$ cat src/rtl/score_pkg.sv
// Shared types and constants for the Pong score keeper and score-area pixel mapper.
//   state_e   : game FSM states (PLAY, WIN_L, WIN_R)
//   box_e     : which of the four digit boxes a pixel falls in
//   BLANK     : digit code that makes the glyph ROM output nothing
//   GLYPH_*   : glyph geometry of the 3x5 ROM font
//   bcd_value : converts a 2-digit BCD score to binary for the win compare
package score_pkg;

    typedef enum logic [1:0] {
        PLAY  = 2'd0,
        WIN_L = 2'd1,
        WIN_R = 2'd2
    } state_e;

    typedef enum logic [1:0] {
        BOX_L_TENS  = 2'd0,
        BOX_L_UNITS = 2'd1,
        BOX_R_TENS  = 2'd2,
        BOX_R_UNITS = 2'd3
    } box_e;

    localparam logic [4:0] BLANK = 5'd31;

    localparam int unsigned GLYPH_W    = 3;
    localparam int unsigned GLYPH_H    = 5;
    localparam int unsigned GLYPH_BITS = 15;

    localparam int unsigned SCORE_W = 7;

    // Binary value of a BCD pair; 99 max fits in 7 bits.
    function automatic logic [SCORE_W-1:0] bcd_value(input logic [3:0] tens,
                                                     input logic [3:0] units);
        return SCORE_W'(tens) * SCORE_W'(10) + SCORE_W'(units);
    endfunction

endpackage

$ cat src/rtl/bcd_counter2.sv
// Two-digit BCD up-counter for one player's score.
//   clk, reset : pixel clock, async active-high reset
//   inc        : count one goal
//   clr        : clear to 00 (wins over inc)
//   tens/units : current BCD digits
module bcd_counter2 (
    input  logic       clk,
    input  logic       reset,
    input  logic       inc,
    input  logic       clr,
    output logic [3:0] tens,
    output logic [3:0] units
);

    logic [3:0] tens_q, tens_d;
    logic [3:0] units_q, units_d;

    // Units roll 9 -> 0 and carry into tens; tens wrap 9 -> 0.
    always_comb begin
        tens_d  = tens_q;
        units_d = units_q;
        if (clr) begin
            tens_d  = 4'd0;
            units_d = 4'd0;
        end else if (inc) begin
            if (units_q == 4'd9) begin
                units_d = 4'd0;
                tens_d  = (tens_q == 4'd9) ? 4'd0 : tens_q + 4'd1;
            end else begin
                units_d = units_q + 4'd1;
            end
        end
    end

    always_ff @(posedge clk or posedge reset) begin
        if (reset) begin
            tens_q  <= 4'd0;
            units_q <= 4'd0;
        end else begin
            tens_q  <= tens_d;
            units_q <= units_d;
        end
    end

    assign tens  = tens_q;
    assign units = units_q;

endmodule

$ cat src/rtl/score_board.sv
// Two-player score keeper plus score-area pixel mapper for the Pong VGA path.
//   clk, reset            : pixel clock, async active-high reset
//   pixel_x/y, video_on   : current raster position and active-video flag
//   frame_tick            : once-per-frame pulse driving the win blink
//   goal_left/right       : one-cycle goal pulses
//   new_game              : one-cycle pulse clearing both scores
//   number, position      : registered address to the external 3x5 glyph ROM
//   glyph_pixel           : combinational ROM reply
//   score_pixel           : registered score pixel, 3 cycles after pixel_x/y
//   game_over, winner     : registered win status
module score_board
    import score_pkg::*;
#(
    parameter int unsigned WIN_SCORE   = 11,
    parameter int unsigned X_LEFT      = 240,
    parameter int unsigned X_RIGHT     = 352,
    parameter int unsigned Y_TOP       = 16,
    parameter int unsigned SCALE_SHIFT = 3
) (
    input  logic       clk,
    input  logic       reset,
    input  logic [9:0] pixel_x,
    input  logic [9:0] pixel_y,
    input  logic       video_on,
    input  logic       frame_tick,
    input  logic       goal_left,
    input  logic       goal_right,
    input  logic       new_game,
    output logic [4:0] number,
    output logic [4:0] position,
    input  logic       glyph_pixel,
    output logic       score_pixel,
    output logic       game_over,
    output logic       winner
);

    localparam int unsigned CELL     = 1 << SCALE_SHIFT;
    localparam int unsigned BOX_W    = GLYPH_W * CELL;
    localparam int unsigned BOX_H    = GLYPH_H * CELL;
    localparam int unsigned UNIT_OFS = (GLYPH_W + 1) * CELL;

    localparam logic [9:0] LT_X    = 10'(X_LEFT);
    localparam logic [9:0] LU_X    = 10'(X_LEFT + UNIT_OFS);
    localparam logic [9:0] RT_X    = 10'(X_RIGHT);
    localparam logic [9:0] RU_X    = 10'(X_RIGHT + UNIT_OFS);
    localparam logic [9:0] TOP_Y   = 10'(Y_TOP);
    localparam logic [9:0] BOT_Y   = 10'(Y_TOP + BOX_H);
    localparam logic [9:0] BOX_W10 = 10'(BOX_W);

    // ---------------- score counters and game FSM ----------------
    logic [3:0]         l_tens, l_units, r_tens, r_units;
    logic               inc_l, inc_r, win_l, win_r;
    logic [SCORE_W-1:0] l_val, r_val;

    state_e     state_q, state_d;
    logic [5:0] blink_q, blink_d;
    logic       game_over_q, game_over_d;
    logic       winner_q, winner_d;

    assign inc_l = goal_left  && (state_q == PLAY) && !new_game;
    assign inc_r = goal_right && (state_q == PLAY) && !new_game;

    bcd_counter2 u_left (
        .clk   (clk),
        .reset (reset),
        .inc   (inc_l),
        .clr   (new_game),
        .tens  (l_tens),
        .units (l_units)
    );

    bcd_counter2 u_right (
        .clk   (clk),
        .reset (reset),
        .inc   (inc_r),
        .clr   (new_game),
        .tens  (r_tens),
        .units (r_units)
    );

    assign l_val = bcd_value(l_tens, l_units);
    assign r_val = bcd_value(r_tens, r_units);

    // Win is judged on the post-increment value so the FSM moves on the same edge as the counter.
    assign win_l = inc_l && ((l_val + SCORE_W'(1)) == SCORE_W'(WIN_SCORE));
    assign win_r = inc_r && ((r_val + SCORE_W'(1)) == SCORE_W'(WIN_SCORE));

    // Next state, blink counter and win status.
    always_comb begin
        state_d = state_q;
        case (state_q)
            PLAY: begin
                if (win_l) begin
                    state_d = WIN_L;
                end else if (win_r) begin
                    state_d = WIN_R;
                end
            end
            WIN_L, WIN_R: state_d = state_q;
            default:      state_d = PLAY;
        endcase
        if (new_game) begin
            state_d = PLAY;
        end

        blink_d = blink_q;
        if ((state_q == PLAY) && (state_d != PLAY)) begin
            blink_d = 6'd0;
        end else if (frame_tick) begin
            blink_d = blink_q + 6'd1;
        end

        game_over_d = (state_d != PLAY);
        winner_d    = (state_d == WIN_R);
    end

    // ---------------- render pipeline ----------------
    logic       hit_q, hit_d;
    box_e       box_q, box_d;
    logic [2:0] row_q, row_d;
    logic [1:0] col_q, col_d;
    logic       von_q;
    logic [9:0] box_x, dx, dy;
    logic       in_rows;

    assign in_rows = (pixel_y >= TOP_Y) && (pixel_y < BOT_Y);

    // Stage 1: locate the pixel in one of the four digit boxes.
    always_comb begin
        hit_d = 1'b0;
        box_d = BOX_L_TENS;
        box_x = LT_X;
        if (in_rows) begin
            if ((pixel_x >= LT_X) && (pixel_x < LT_X + BOX_W10)) begin
                hit_d = 1'b1;
                box_d = BOX_L_TENS;
                box_x = LT_X;
            end else if ((pixel_x >= LU_X) && (pixel_x < LU_X + BOX_W10)) begin
                hit_d = 1'b1;
                box_d = BOX_L_UNITS;
                box_x = LU_X;
            end else if ((pixel_x >= RT_X) && (pixel_x < RT_X + BOX_W10)) begin
                hit_d = 1'b1;
                box_d = BOX_R_TENS;
                box_x = RT_X;
            end else if ((pixel_x >= RU_X) && (pixel_x < RU_X + BOX_W10)) begin
                hit_d = 1'b1;
                box_d = BOX_R_UNITS;
                box_x = RU_X;
            end
        end
        dx    = pixel_x - box_x;
        dy    = pixel_y - TOP_Y;
        col_d = 2'(dx >> SCALE_SHIFT);
        row_d = 3'(dy >> SCALE_SHIFT);
    end

    logic [4:0] number_q, number_d;
    logic [4:0] position_q, position_d;
    logic [3:0] digit;
    logic       is_tens, is_right, hide;

    // Stage 2: pick the digit, apply leading-zero and blink blanking, form the ROM bit index.
    always_comb begin
        digit    = 4'd0;
        is_tens  = 1'b0;
        is_right = 1'b0;
        case (box_q)
            BOX_L_TENS:  begin digit = l_tens;  is_tens = 1'b1; end
            BOX_L_UNITS: begin digit = l_units;                 end
            BOX_R_TENS:  begin digit = r_tens;  is_tens = 1'b1; is_right = 1'b1; end
            BOX_R_UNITS: begin digit = r_units; is_right = 1'b1; end
        endcase

        hide = blink_q[5] && (((state_q == WIN_L) && !is_right) ||
                              ((state_q == WIN_R) &&  is_right));

        number_d   = BLANK;
        position_d = 5'd0;
        if (von_q && hit_q && !hide && !(is_tens && (digit == 4'd0))) begin
            number_d   = {1'b0, digit};
            position_d = 5'(GLYPH_BITS - 1) - 5'(GLYPH_W) * {2'b00, row_q} - {3'b000, col_q};
        end
    end

    logic score_pixel_q, score_pixel_d;

    // Stage 3: gate the ROM reply so a blank code never lights a pixel.
    assign score_pixel_d = glyph_pixel && (number_q != BLANK);

    always_ff @(posedge clk or posedge reset) begin
        if (reset) begin
            state_q       <= PLAY;
            blink_q       <= 6'd0;
            game_over_q   <= 1'b0;
            winner_q      <= 1'b0;
            hit_q         <= 1'b0;
            box_q         <= BOX_L_TENS;
            row_q         <= 3'd0;
            col_q         <= 2'd0;
            von_q         <= 1'b0;
            number_q      <= BLANK;
            position_q    <= 5'd0;
            score_pixel_q <= 1'b0;
        end else begin
            state_q       <= state_d;
            blink_q       <= blink_d;
            game_over_q   <= game_over_d;
            winner_q      <= winner_d;
            hit_q         <= hit_d;
            box_q         <= box_d;
            row_q         <= row_d;
            col_q         <= col_d;
            von_q         <= video_on;
            number_q      <= number_d;
            position_q    <= position_d;
            score_pixel_q <= score_pixel_d;
        end
    end

    assign number      = number_q;
    assign position    = position_q;
    assign score_pixel = score_pixel_q;
    assign game_over   = game_over_q;
    assign winner      = winner_q;

endmodule
$ cat config.mk
export PLATFORM = ihp-sg13g2
export DESIGN_NAME = score_board
export DESIGN_NICKNAME = d
export VERILOG_FILES = /design/src/rtl/score_pkg.sv /design/src/rtl/bcd_counter2.sv /design/src/rtl/score_board.sv
export SDC_FILE = /design/constraint.sdc
export NUM_CORES = 1
export LEC_CHECK = 0
export BUFFER_PORTS_ARGS = -buffer_cell sg13g2_buf_2
export CELL_PAD_IN_SITES_DETAIL_PLACEMENT = 1
export CELL_PAD_IN_SITES_GLOBAL_PLACEMENT = 1
export CORE_ASPECT_RATIO = 1.1
export CORE_UTILIZATION = 49
export DETAILED_ROUTE_END_ITERATION = 16
export GPL_TIMING_DRIVEN = 0
export HOLD_SLACK_MARGIN = 0.12
export PLACE_DENSITY = 0.89
export RECOVER_POWER = 100
export SYNTH_ARGS = -nofsm -noshare
export SYNTH_HDL_FRONTEND = slang
export SYNTH_HIERARCHICAL = 1
export SYNTH_SLANG_ARGS = --single-unit
$ cat constraint.sdc
create_clock -name clk -period 2.34 [get_ports clk]
set_input_delay 0.234 -clock clk [delete_from_list [all_inputs] [get_ports clk]]
set_output_delay 0.234 -clock clk [all_outputs]
set_load 0.01 [all_outputs]
* Word level (Yosys, flattened, before mapping)
Index checks and enable logic that the tools add are counted.
** Operators by class
- Add/sub/neg operators :: 13
- Multiply operators :: 3
- $lt $le $gt $ge :: 10
- Equal/unequal tests :: 13
- Mux-type cells :: 40
- Reduce and logical (&&, ||, !) cells :: 39
** Operators by type and width (number)
- $mux 4 :: 14
- $lt 10x9->1 const B :: 4
- $mux 5 :: 7
- $ge 10x9->1 const B :: 3
- $logic_and 1x1->1 :: 20
- $add 4x1->4 const B :: 4
- $eq 4x4->1 const B :: 4
- $mux 2 :: 8
- $pmux 4 s4 :: 1
- $add 7x1->7 const B :: 2
- $add 7x4->7 :: 2
- $eq 7x4->1 const B :: 2
- $mul 4x3->6 const B :: 2
- $mux 6 :: 2
- $reduce_bool 2->1 :: 6
- $ge 10x5->1 const B :: 1
- $ge 10x8->1 const B :: 1
- $lt 10x6->1 const B :: 1
- $eq 2x2->1 const B :: 4
- $mux 1 :: 7
- $add 6x1->6 const B :: 1
- $reduce_or 2->1 :: 3
- $sub 6x5->6 const B :: 1
- $mul 2x3->5 const A :: 1
- other kinds (11) :: 17
** Storage, ports and cells
- Register bits after elaboration :: 46
- Bits of input ports :: 28
- Output and inout port bits :: 13

* Depth between registers and ports, before layout
Gate-level depths: netlist of run 1.
- Depth in word-level cells :: 12
- Depth in mapped cells :: 7
- Mapped depth without buffers :: 6

* Modules after synthesis
Netlist of run 1, hierarchy kept.
** Modules (own cells, without submodules)
- score_board :: times used 1, cells each 186, area an instance 3011.7 um2
- bcd_counter2 :: times used 2, cells each 46, area an instance 760.2 um2

* Worst setup path after synthesis of run 1
No wires, ideal clock.
- Kind :: register -> register
- Start point :: register state_q[1]
- End point :: register u_right.tens_q[3], in the netlist u_right/tens[3]
- Setup time :: 120 ps
- Data arrival time :: 1005 ps
- Data required time :: 2220 ps
- Path slack :: 1215 ps
- Stages on the path, launching flop included :: 7
- Path buffers :: 0
- Period minus slack after synthesis :: 1125 ps
- Cells stage by stage :: dfrbpq_1 > nor3_1 > and2_1 > nand3_1 > nor3_2 > mux2_1 > a21oi_2
** Between the ends
- Longest elaborated chain between the ends :: 5
** Ends and longest elaborated chain
- from (decl) :: line score_board.sv:55 : state_e state_q, state_d;
- from (signal assigned) :: line score_board.sv:206 : state_q <= state_d;
- $logic_not 2->1 :: line score_board.sv:61 : assign inc_r = goal_right && (state_q == PLAY) && !new_game;
- $logic_and 1x1->1 (2 in series) :: line score_board.sv:61
- named net inc_r :: line score_board.sv:52 : logic inc_l, inc_r, win_l, win_r;
- $reduce_bool 2->1 (no line)
- $reduce_and 2->1 (no line)
- to (signal assigned) :: line bcd_counter2.sv:40 : tens_q <= tens_d;
- to (decl) :: line bcd_counter2.sv:15 : logic [3:0] tens_q, tens_d;
The timed path passes the listed nets, and every way through them passes these cells.
A chain may end at the register's enable or synchronous reset.

* Worst setup path in the final report of run 1
- Start point :: register box_q[0]
- End point :: register number_q[3], in the netlist number[3]
** Between the ends
- Longest elaborated chain between the ends :: 11
- Elaborated cells on any way between the ends :: 21
** Ends and longest elaborated chain
- from (decl) :: line score_board.sv:119 : box_e box_q, box_d;
- from (signal assigned) :: line score_board.sv:211 : box_q <= box_d;
- $eq 2x2->1 :: line score_board.sv:168 : case (box_q)
- $reduce_or 2->1 (no line)
- $mux 1 :: line score_board.sv:168
- $logic_not 1->1 :: line score_board.sv:175 : hide = blink_q[5] && (((state_q == WIN_L) && !is_right) ||
- $logic_and 1x1->1 :: line score_board.sv:175
- $logic_or 1x1->1 :: line score_board.sv:175
- $logic_and 1x1->1 :: line score_board.sv:175
- $logic_not 1->1 :: line score_board.sv:180 : if (von_q && hit_q && !hide && !(is_tens && (digit == 4'd0))) begin
- $logic_and 1x1->1 (2 in series) :: line score_board.sv:180
- $mux 5 * :: line score_board.sv:180
- to (signal assigned) :: line score_board.sv:215 : number_q <= number_d;
- to (decl) :: line score_board.sv:158 : logic [4:0] number_q, number_d;
Mark *: on every way between the ends. The rest lies on a longest branch, timed or not.

==> results of run 1 <==
[metal layers]
metal	global-route usage	part of all wire	vias up
Metal1	-	-	1130
Metal2	0.208	0.59	1010
Metal3	0.0981	0.39	31
Metal4	0.00198	0.022	0
Metal5	0	0	-
[area by class of cell]
class,instances,area [um^2],share of cell area
flip-flops and latches,45,2200,0.429
multi-input cells,205,2110,0.411
repair buffers,58,488,0.0949
clock buffers,9,131,0.0254
inverters,24,131,0.0254
plain buffers,4,59.9,0.0116
clock inverters,3,16.3,0.00318
[state kept, by name, summed over array words and instances (netlist names), 2 cells and up]
name and cells:
box_q 2, row_q 3, state_q 2, u_left/tens 4
col_q 2, number 5, blink_q 6, u_right/tens 4
u_right/units 4, u_left/units 4, position 5
[synth_stat cells, drive strengths merged (7+ instances only)]
cell type,instances,area (um^2)
a22oi,7,75.9
xnor2,15,218
nand2b,10,102
nor3,18,178
dfrbpq,45,2200
mux2,7,131
nor2b,13,118
a21oi,21,207
nor2,30,218
and2,9,81.6
nand3,12,109
o21ai,15,136
nand2,16,116
inv,24,131
[worst max path at each step]
stage	startpoint	endpoint	slack (ns)	cells past startpoint
after detailed placement	new_game	u_left/tens[3]	0.58	9
final	box_q[0]	number[3]	0.76	9
after global placement	new_game	u_left/tens[3]	0.81	7
after floorplan	state_q[1]	u_right/tens[3]	1.21	6
after global routing	box_q[0]	position[3]	0.68	9
after CTS	new_game	u_left/tens[3]	0.81	9
[stage by stage]
step / worst slack (ns) / hold WS [ns] / power [W] / util
final: 0.756 / 0.173 / 0.00159 / 0.574
after global routing: 0.676 / 0.153 / 0.00165 / 0.574
after CTS: 0.810 / 0.129 / 0.00160 / 0.578
after detailed placement: 0.576 / 0.282 / 0.00129 / 0.556
after global placement: 0.810 / 0.273 / 0.00128 / 0.540
after floorplan: 1.21 / 0.266 / 0.00124 / -
[report_power, final]
group / internal [W] / switching [W] / total, W
logic: 0.0000651 / 0.0000700 / 0.000135
registers: 0.00112 / 0.0000300 / 0.00115
clock network: 0.000145 / 0.000165 / 0.000310
[critical path: stages (launching register included)]
cell	delay, ns
dfrbpq_1	0.19
buf_8	0.07
buf_1	0.18
mux2_1	0.21
mux2_2	0.15
nand3b_1	0.11
o21ai_1	0.09
dlygate4sd2_1	0.23
buf_1	0.16
nor2_1	0.08
[kinds of logic (layout without fill, tap and decap cells)]
group	after synthesis	count (layout)
AND/OR/NAND/NOR	126	126
multiplexers	9	9
flip-flops	45	45
XOR/XNOR	21	21
AO/OA/AOI/OAI	49	49
buffers and inverters	28	98
==> results by group, run 1 <==
Logic synthesis
  – Synthesized-area fraction occupied by ao, oa, aoi and oai cells: 0.110
  – Multiplexer fraction of the synthesized cell area: 0.0456
  – XOR/XNOR share of the synthesized area: 0.0673
  – Synthesized-area fraction occupied by and/or/nand/nor cells: 0.248
  – Synth cell types: 32
  – Most frequently used flop master after synthesis: dfrbpq_1
  – Seq/Total Area, Yosys: 0.486
  – Instance count of the mapped netlist: approximately 280
  – Post-synthesis cell area: 4530 um^2
  – Mapped Avg Cell Area: 16.3 um^2
  – Total nets after synthesis: 306
  – Count of warnings emitted by yosys: 5
  – Largest family of logic cells by synthesized area: simple AND/OR/NAND/NOR gates
  – #FFs+latches synth: 45

Clock tree
  – CTS Root Cell: buf_4
  – Total of cells resized after clock tree synthesis: 0
  – Number of setup buffers added after CTS: 0
  – Post-CTS clock slew at the launch and capture registers of the worst setup and hold paths: 0.04 ns
  – Total of hold buffers inserted after clock tree synthesis: 3
  – Clock insertion delay at the later pin of the skew report: 0.23 ns
  – Number of buffers added by the clock tree synthesis step: 9
  – Longest Clk Path Bufs: 2
  – Number of H-tree levels: 3
  – CTS tree: done
  – Clock sink count: 45

Power
  – Maximum vdd ir drop: just over 3000 uV
  – Leakage power summed over all cells: 223 nW
  – Power density over cell area: 309 nW/um^2

GRT
  – Pin count of the biggest net entering global routing: 9
  – Wire length of the first global-routing pass: approximately 14000 um
  – Overflow left after global routing: 0
  – Antenna violations before repair: 0
  – Vias in the first global route: 2240
  – GRT Overall Usage: 0.0731

Layout
  – Most common cell after layout, fill and taps aside: dfrbpq_1
  – Share of cells above drive strength 1: 0.0977
  – Area of all placed cells without fillers: 5140 um^2
  – Area growth syn-to-layout: 13.5%
  – Most frequent cells in the layout: 45 x dfrbpq_1, 38 x buf_1, 30 x nor2_1
  – Antenna Diode Count: 0
  – Final non-filler cell total: 348
  – Fill cell count: 629
  – Number of nets in the final layout: 375

Worst setup path
  – Slack of the worst reg-to-reg path: 0.76 ns
  – Critical Path Start Type: flop
  – Data required time at the worst endpoint: 2.45 ns
  – Category of the worst setup path capture point: flop
  – Beginning of the worst register-to-register path: box_q[0]
  – Number of cell instances on the worst register-to-register path: 9
  – Worst-path maximum fanout: 8
  – Classification of the worst setup path: flop to flop
  – Reg2Reg Capture Point: number[3]
  – WP data arrival: roughly 1.7 ns

Routing
  – Antenna viol nets, final: 0
  – Violation count after the first detailed-routing iteration: 103
  – Final Routed Wirelength: between 8000 and 9000 um
  – Mean number of vias per cell: 6.24
  – Metal4 Wirelength: 186 um
  – DRC errors left: 0
  – Detailed-route via count: around 2200
  – Metal2 wire length: 5090 um
  – WL/cell: 24.7 um
  – First-pass iteration count of the detailed router: 4
  – Metal3 routed WL: approximately 3300 um

STA
  – RSZ-0062 raised after global routing: no
  – Post-route minimum period: approximately 1.6 ns
  – Worst-margin pin slew: approximately 0.28 ns
  – Number of endpoints with negative hold slack in the final report: 0
  – Worst slew margin relative to its limit: 0.888
  – Final TNS setup: 0 ns
  – Post-route clock skew: 0.00348 ns
  – Period utilisation layout: 0.677
  – Number of max-fanout violations in the final report: 0
  – Maximum clock frequency: 631 MHz
  – Max Transition Viols Final: 0
  – Final setup violation count: 0

Run status
  – Outcome: complete, no violations

Placement
  – Placed Cells incl. Taps: 332
  – Number of buffers added on ports: 34
  – Detailed placer's ending HPWL: 6560 um
  – Routability congestion estimate from global placement: about 0.50
  – Area after detailed placement: 4990 um^2

Min path
  – Startpoint of the tightest hold check path: pixel_y[5]
  – Number of instances on the worst hold path: 2
  – Type of the worst min-delay path: input pin to flop
  – End of the worst hold path: row_q[2]

Floorplan
  – TAP cells: 0
  – Ports: 41
  – Die height: 136 um
  – Standard-cell rows: 26
  – Starting density of the core: 0.506
  – Area of the die: 17200 um^2
  – CORE AREA: 8960 um^2
  – Width of the die: 127 um

Run
  – # Max-Cap Violations: 0
Power figures use the tool's default switching activity.
==> run 2, diff against run 1 <==
--- a/config.mk
+++ b/config.mk
@@ -9,11 +9,11 @@
 export CELL_PAD_IN_SITES_DETAIL_PLACEMENT = 1
 export CELL_PAD_IN_SITES_GLOBAL_PLACEMENT = 1
 export CORE_ASPECT_RATIO = 1.1
-export CORE_UTILIZATION = 49
+export CORE_UTILIZATION = 45
 export DETAILED_ROUTE_END_ITERATION = 16
 export GPL_TIMING_DRIVEN = 0
 export HOLD_SLACK_MARGIN = 0.12
-export PLACE_DENSITY = 0.89
+export PLACE_DENSITY = 0.83
 export RECOVER_POWER = 100
 export SYNTH_ARGS = -nofsm -noshare
 export SYNTH_HDL_FRONTEND = slang
==> constraint.sdc (replaced) <==
create_clock -name clk -period 1.5 [get_ports clk]
set_input_delay 0.15 -clock clk [delete_from_list [all_inputs] [get_ports clk]]
set_output_delay 0.15 -clock clk [all_outputs]
set_load 0.01 [all_outputs]
==> results by group, run 2 (synthesized netlist as in run 1, its figures left out) <==
Worst setup path
  – Number of cell instances on the worst register-to-register path: 9 (unchanged)
  – Worst-path maximum fanout: 8 (unchanged)
  – WP data arrival: 1.49 ns (-0.21 ns)
  – Classification of the worst setup path: flop to flop
  – Data required time at the worst endpoint: 1.59 ns (-0.86 ns)
  – Category of the worst setup path capture point: flop
  – Critical Path Start Type: flop

GRT
  – GRT Overall Usage: 0.0713 (-0.00187)
  – Antenna violations before repair: 0 (unchanged)
  – Wire length of the first global-routing pass: 14700 um (+5.3%)
  – Pin count of the biggest net entering global routing: 9 (unchanged)
  – Overflow left after global routing: 0 (unchanged)
  – Vias in the first global route: 2227 (-0.58%)

Layout
  – Most common cell after layout, fill and taps aside: dfrbpq_1
  – Largest register FFs: 6 (unchanged)
  – Share of cells above drive strength 1: 0.125 (+0.0273)
  – Number of nets in the final layout: 379 (+1.1%)
  – Reg with most FFs: blink_q
  – Fill cell count: 680 (+8.1%)
  – Area growth syn-to-layout: 15.2%
  – Antenna Diode Count: 0 (unchanged)
  – Most frequent cells in the layout: 45 x dfrbpq_1, 35 x buf_1, 30 x nor2_1

Placement
  – Worst slack after detailed placement: -0.152 ns (-0.728 ns)
  – Routability congestion estimate from global placement: 0.523 (+4.1%)
  – Number of buffers added on ports: 34 (unchanged)
  – Detailed placer's ending HPWL: 6710 um (+2.3%)

Clock tree
  – Number of setup buffers added after CTS: 0 (unchanged)
  – Clock sink count: 45 (unchanged)
  – Post-CTS clock slew at the launch and capture registers of the worst setup and hold paths: 0.05 ns (about the same)
  – Number of buffers added by the clock tree synthesis step: 9 (unchanged)
  – Clock insertion delay at the later pin of the skew report: 0.23 ns (about the same)
  – Number of H-tree levels: 3 (unchanged)
  – Longest Clk Path Bufs: 2 (unchanged)
  – CTS Root Cell: buf_4
  – CTS tree: done

Routing
  – Final Routed Wirelength: 8790 um (+2.1%)
  – Mean number of vias per cell: 6.13 (-1.8%)
  – Detailed-route via count: 2157 (-0.64%)
  – First-pass iteration count of the detailed router: 4 (unchanged)
  – Antenna viol nets, final: 0 (unchanged)
  – DRC errors left: 0 (unchanged)
  – Violation count after the first detailed-routing iteration: 152 (+48%)
  – WL/cell: 25.0 um (+0.98%)

Floorplan
  – Starting density of the core: 0.467 (-0.0384)
  – Ports: 41 (unchanged)
  – TAP cells: 0 (unchanged)
  – Width of the die: 131 um (+3.1%)
  – Area of the die: 18300 um^2 (+6.5%)
  – CORE AREA: 9700 um^2 (+8.2%)
  – Standard-cell rows: 27 (+3.8%)
  – Die height: 140 um (+3.2%)

Min path
  – Number of instances on the worst hold path: 4 (+2)
  – Type of the worst min-delay path: input pin to flop

Power
  – Leakage power summed over all cells: 268 nW (+20%)
  – Power density over cell area: 477 nW/um^2 (+54%)
  – Maximum vdd ir drop: 4480 uV (+45%)

STA
  – Final setup violation count: 0 (unchanged)
  – Worst slew margin relative to its limit: 0.905 (+0.0168)
  – Post-route minimum period: 1.41 ns (-0.179 ns)
  – Number of max-fanout violations in the final report: 0 (unchanged)
  – Maximum clock frequency: 712 MHz (+13%)
  – Period utilisation layout: 0.937 (+0.260)
  – Smallest setup slack after layout: 0.0948 ns (-0.661 ns)
  – Max Transition Viols Final: 0 (unchanged)
  – RSZ-0062 raised after global routing: no
  – Worst-margin pin slew: 0.238 ns (-0.0422 ns)
  – Post-route clock skew: 0.00652 ns (+0.00304 ns)
  – Final TNS setup: 0 ns (unchanged)
  – Number of endpoints with negative hold slack in the final report: 0 (unchanged)

Run
  – # Max-Cap Violations: 0 (unchanged)

Run status
  – Outcome: complete, no violations
[run 2: area by class of cell]
type	instances	area [um^2]	area share
flip-flops and latches	45	2200	0.422
multi-input cells	205	2140	0.409
repair buffers	62	552	0.106
clock buffers	9	131	0.0250
inverters	24	131	0.0250
plain buffers	4	50.8	0.00973
clock inverters	3	16.3	0.00313
[run 2: per-layer routing]
metal / wire, um / track usage / part of all wire
Metal5: 0 / 0 / 0
Metal3: 3370 / 0.0922 / 0.38
Metal4: 218 / 0 / 0.025
Metal2: 5210 / 0.209 / 0.59
[run 2: per-stage QoR]
stage               instance area, um^2  cells  hold WS [ns]  total power [W]   util
floorplan                          4530    278         0.182          0.00193      -
global placement                   4840    312         0.248          0.00199  0.499
detailed placement                 4990    333         0.249          0.00201  0.515
CTS                                5260    352         0.136          0.00251  0.542
global route                       5220    352         0.139          0.00259  0.538
finish                             5220    352         0.147          0.00249  0.538
[run 2: power breakdown]
group	total, W	internal, W	switching (W)
Sequential	0.00178	0.00174	0.0000441
Clock	0.000488	0.000226	0.000261
Combinational	0.000217	0.000107	0.000110
Total	0.00249	0.00207	0.000415
[run 2: timing repair]
item / CTS / global route
hold buffers: 7 / 0
setup endpoints to repair: 7 / 10
endpoints found under the hold margin: 7 / 0
gates resized for setup: 1 / 4
[run 2: path summary, 6_finish.rpt]
| kind | slack [ns] | end | from |
|---|---|---|---|
| max reg2reg | 0.09 | position[3] | box_q[0] |
| max in group asynchronous | 0.69 | row_q[1] | reset |
| min reg2reg | 0.29 | score_pixel | number[4] |
| min in group asynchronous | 0.34 | u_right/tens[1] | reset |
| max | 0.09 | position[3] | box_q[0] |
| min | 0.15 | hit_q | pixel_y[8] |
[run 2: worst max-delay path, stage by stage, from the launching register on]
cell      delay (ns)
dfrbpq_1        0.19
buf_4           0.09
buf_2           0.14
mux2_1          0.19
mux2_2          0.15
nand3b_1        0.11
o21ai_1         0.10
buf_4           0.12
buf_2           0.11
a221oi_1        0.07
==> run 3, diff against run 2 <==
--- a/config.mk
+++ b/config.mk
@@ -15,6 +15,7 @@
 export HOLD_SLACK_MARGIN = 0.12
 export PLACE_DENSITY = 0.83
 export RECOVER_POWER = 100
+export REMOVE_ABC_BUFFERS = 1
 export SYNTH_ARGS = -nofsm -noshare
 export SYNTH_HDL_FRONTEND = slang
 export SYNTH_HIERARCHICAL = 1
==> results by group, run 3 (synthesized netlist as in run 1, its figures left out) <==
Run status
  – Outcome: complete, no violations

Power
  – Total Power: 0.00250 W (+0.37%)
  – Power share of the clock group: 0.198 (+0.002)
  – Power density over cell area: 485 nW/um^2 (+1.8%)
  – Switching Fraction: 0.171 (+0.00388)
  – Sequential fraction of design power: 0.715 (-0.002)
  – Leakage power summed over all cells: 271 nW (+1.3%)
  – Combinational fraction of design power: 0.088 (about the same)
  – Power dissipated by switching net loads: 0.000427 W (+2.7%)
  – Maximum vdd ir drop: 3390 uV (-24%)
  – Internal: 0.00207 W (about the same)

STA
  – Post-route clock skew: 0.00492 ns (-0.00161 ns)
  – Hold slack final: 0.155 ns (+0.00802 ns)
  – Max Transition Viols Final: 0 (unchanged)
  – Smallest setup slack after layout: 0.102 ns (+0.00712 ns)
  – Number of endpoints with negative hold slack in the final report: 0 (unchanged)
  – Period utilisation layout: 0.932 (-0.00475)
  – RSZ-0062 raised after global routing: no
  – Number of max-fanout violations in the final report: 0 (unchanged)
  – Worst slew margin relative to its limit: 0.905 (about the same)
  – Final setup violation count: 0 (unchanged)
  – Post-route minimum period: 1.40 ns (-0.00712 ns)
  – Worst-margin pin slew: 0.237 ns (-0.000931 ns)
  – Maximum clock frequency: 715 MHz (+0.51%)

Routing
  – Antenna viol nets, final: 0 (unchanged)
  – WL/cell: 24.7 um (-1.3%)
  – Detailed-route via count: 2099 (-2.7%)
  – Violation count after the first detailed-routing iteration: 160 (+5.3%)
  – DRC errors left: 0 (unchanged)
  – Final Routed Wirelength: 8530 um (-3.0%)
  – Mean number of vias per cell: 6.07 (-1.0%)
  – First-pass iteration count of the detailed router: 4 (unchanged)

Clock tree
  – Post-CTS clock slew at the launch and capture registers of the worst setup and hold paths: 0.05 ns (about the same)
  – Clock sink count: 45 (unchanged)
  – Clock insertion delay at the later pin of the skew report: 0.23 ns (about the same)
  – CTS Root Cell: buf_4
  – Number of buffers added by the clock tree synthesis step: 9 (unchanged)
  – CTS tree: done
  – Number of H-tree levels: 3 (unchanged)
  – Longest Clk Path Bufs: 2 (unchanged)

Layout
  – Antenna Diode Count: 0 (unchanged)
  – Number of nets in the final layout: 373 (-1.6%)
  – Area growth syn-to-layout: 13.5%
  – Largest register FFs: 6 (unchanged)
  – Reg with most FFs: blink_q
  – Most common cell after layout, fill and taps aside: dfrbpq_1
  – Most frequent cells in the layout: 45 x dfrbpq_1, 35 x buf_1, 30 x nor2_1
  – Final non-filler cell total: 346 (-1.7%)
  – Share of cells above drive strength 1: 0.104 (-0.0210)

Min path
  – Type of the worst min-delay path: input pin to flop
  – Number of instances on the worst hold path: 3 (-1)

GRT
  – Vias in the first global route: 2178 (-2.2%)
  – Antenna violations before repair: 0 (unchanged)
  – Overflow left after global routing: 0 (unchanged)
  – Pin count of the biggest net entering global routing: 9 (unchanged)
  – Wire length of the first global-routing pass: 13800 um (-6.0%)
  – GRT Overall Usage: 0.0663 (-0.00492)

Worst setup path
  – Critical Path Start Type: input pin
  – Data required time at the worst endpoint: 1.60 ns (about the same)
  – Category of the worst setup path capture point: flop
  – Classification of the worst setup path: input pin to flop
  – Worst-path maximum fanout: 8 (unchanged)
  – WP data arrival: 1.50 ns (about the same)
  – Number of cell instances on the worst register-to-register path: 7 (-2)

Placement
  – Worst slack after detailed placement: -0.131 ns (+0.0204 ns)
  – Number of buffers added on ports: 34 (unchanged)
  – Detailed placer's ending HPWL: 6490 um (-3.3%)
  – Routability congestion estimate from global placement: 0.501 (-4.3%)
  – Placed Cells incl. Taps: 327 (-1.8%)

Run
  – # Max-Cap Violations: 0 (unchanged)

Floorplan
  – TAP cells: 0 (unchanged)
  – Area of the die: 18300 um^2 (unchanged)
  – Starting density of the core: 0.467 (unchanged)
  – Standard-cell rows: 27 (unchanged)
  – Ports: 41 (unchanged)
  – Die height: 140 um (unchanged)
  – CORE AREA: 9700 um^2 (unchanged)
  – Width of the die: 131 um (unchanged)
## run 3: changes by cell type in the layout (fill, tap and decap cells not counted)
cell and change:
buf_4 -3, buf_2 -3, and2_1 +2, and2_2 -2
## run 3: final cells by class
type / instances / area (um^2)
Clock buffer: 9 / 131
Clock inverter: 3 / 16.3
Fill cell: 677 / 4550
Inverter: 24 / 131
Multi-Input combinational cell: 205 / 2130
Sequential cell: 45 / 2200
Timing Repair Buffer: 60 / 532
## run 3: worst paths after layout
check / endpoint / from / slack, ns
min in group asynchronous: state_q[1] / reset / 0.22
worst min-delay path: box_q[0] / pixel_x[6] / 0.16
worst min register to register: score_pixel / number[4] / 0.29
max in group asynchronous: position[2] / reset / 0.77
worst max register to register: number[3] / box_q[0] / 0.12
worst max-delay path: u_left/tens[3] / new_game / 0.10
## run 3: worst max-delay path, cell delays in order
cell and delay (ns):
buf_2 0.05, buf_1 0.14, buf_1 0.20, nor3_1 0.15
and2_1 0.22, nand3_1 0.15, nor3_2 0.14, mux2_1 0.20
a21oi_1 0.09
## run 3: what timing repair did
action	4_1_cts	5_1_grt
hold buffers	7	0
endpoints found under the hold margin	7	0
endpoints found under the setup margin	0	4
setup buffers	0	0
resized for setup	0	1
## run 3: per-stage QoR
stage / utilization / setup TNS, ns / area [um^2]
CTS: 0.534 / 0 / 5180
global route: 0.530 / 0 / 5150
floorplan: - / 0 / 4470
global placement: 0.493 / 0 / 4780
finish: 0.530 / 0 / 5150
detailed placement: 0.507 / -0.447 / 4920
## run 3: power groups by stage
stage / Sequential [W] / Clock, W / Combinational [W]
5_1_grt: 0.00179 / 0.000550 / 0.000247
2_1_floorplan: 0.00180 / 0 / 0.000134
3_3_place_gp: 0.00181 / 0 / 0.000184
3_5_place_dp: 0.00181 / 0 / 0.000209
6_report: 0.00179 / 0.000493 / 0.000219
4_1_cts: 0.00178 / 0.000511 / 0.000223
## run 3: routing by layer
layer,routed length [um],track usage,part of all wire
Metal5,0,0,0
Metal4,164,0,0.019
Metal3,3340,0.0905,0.39
Metal2,5030,0.189,0.59
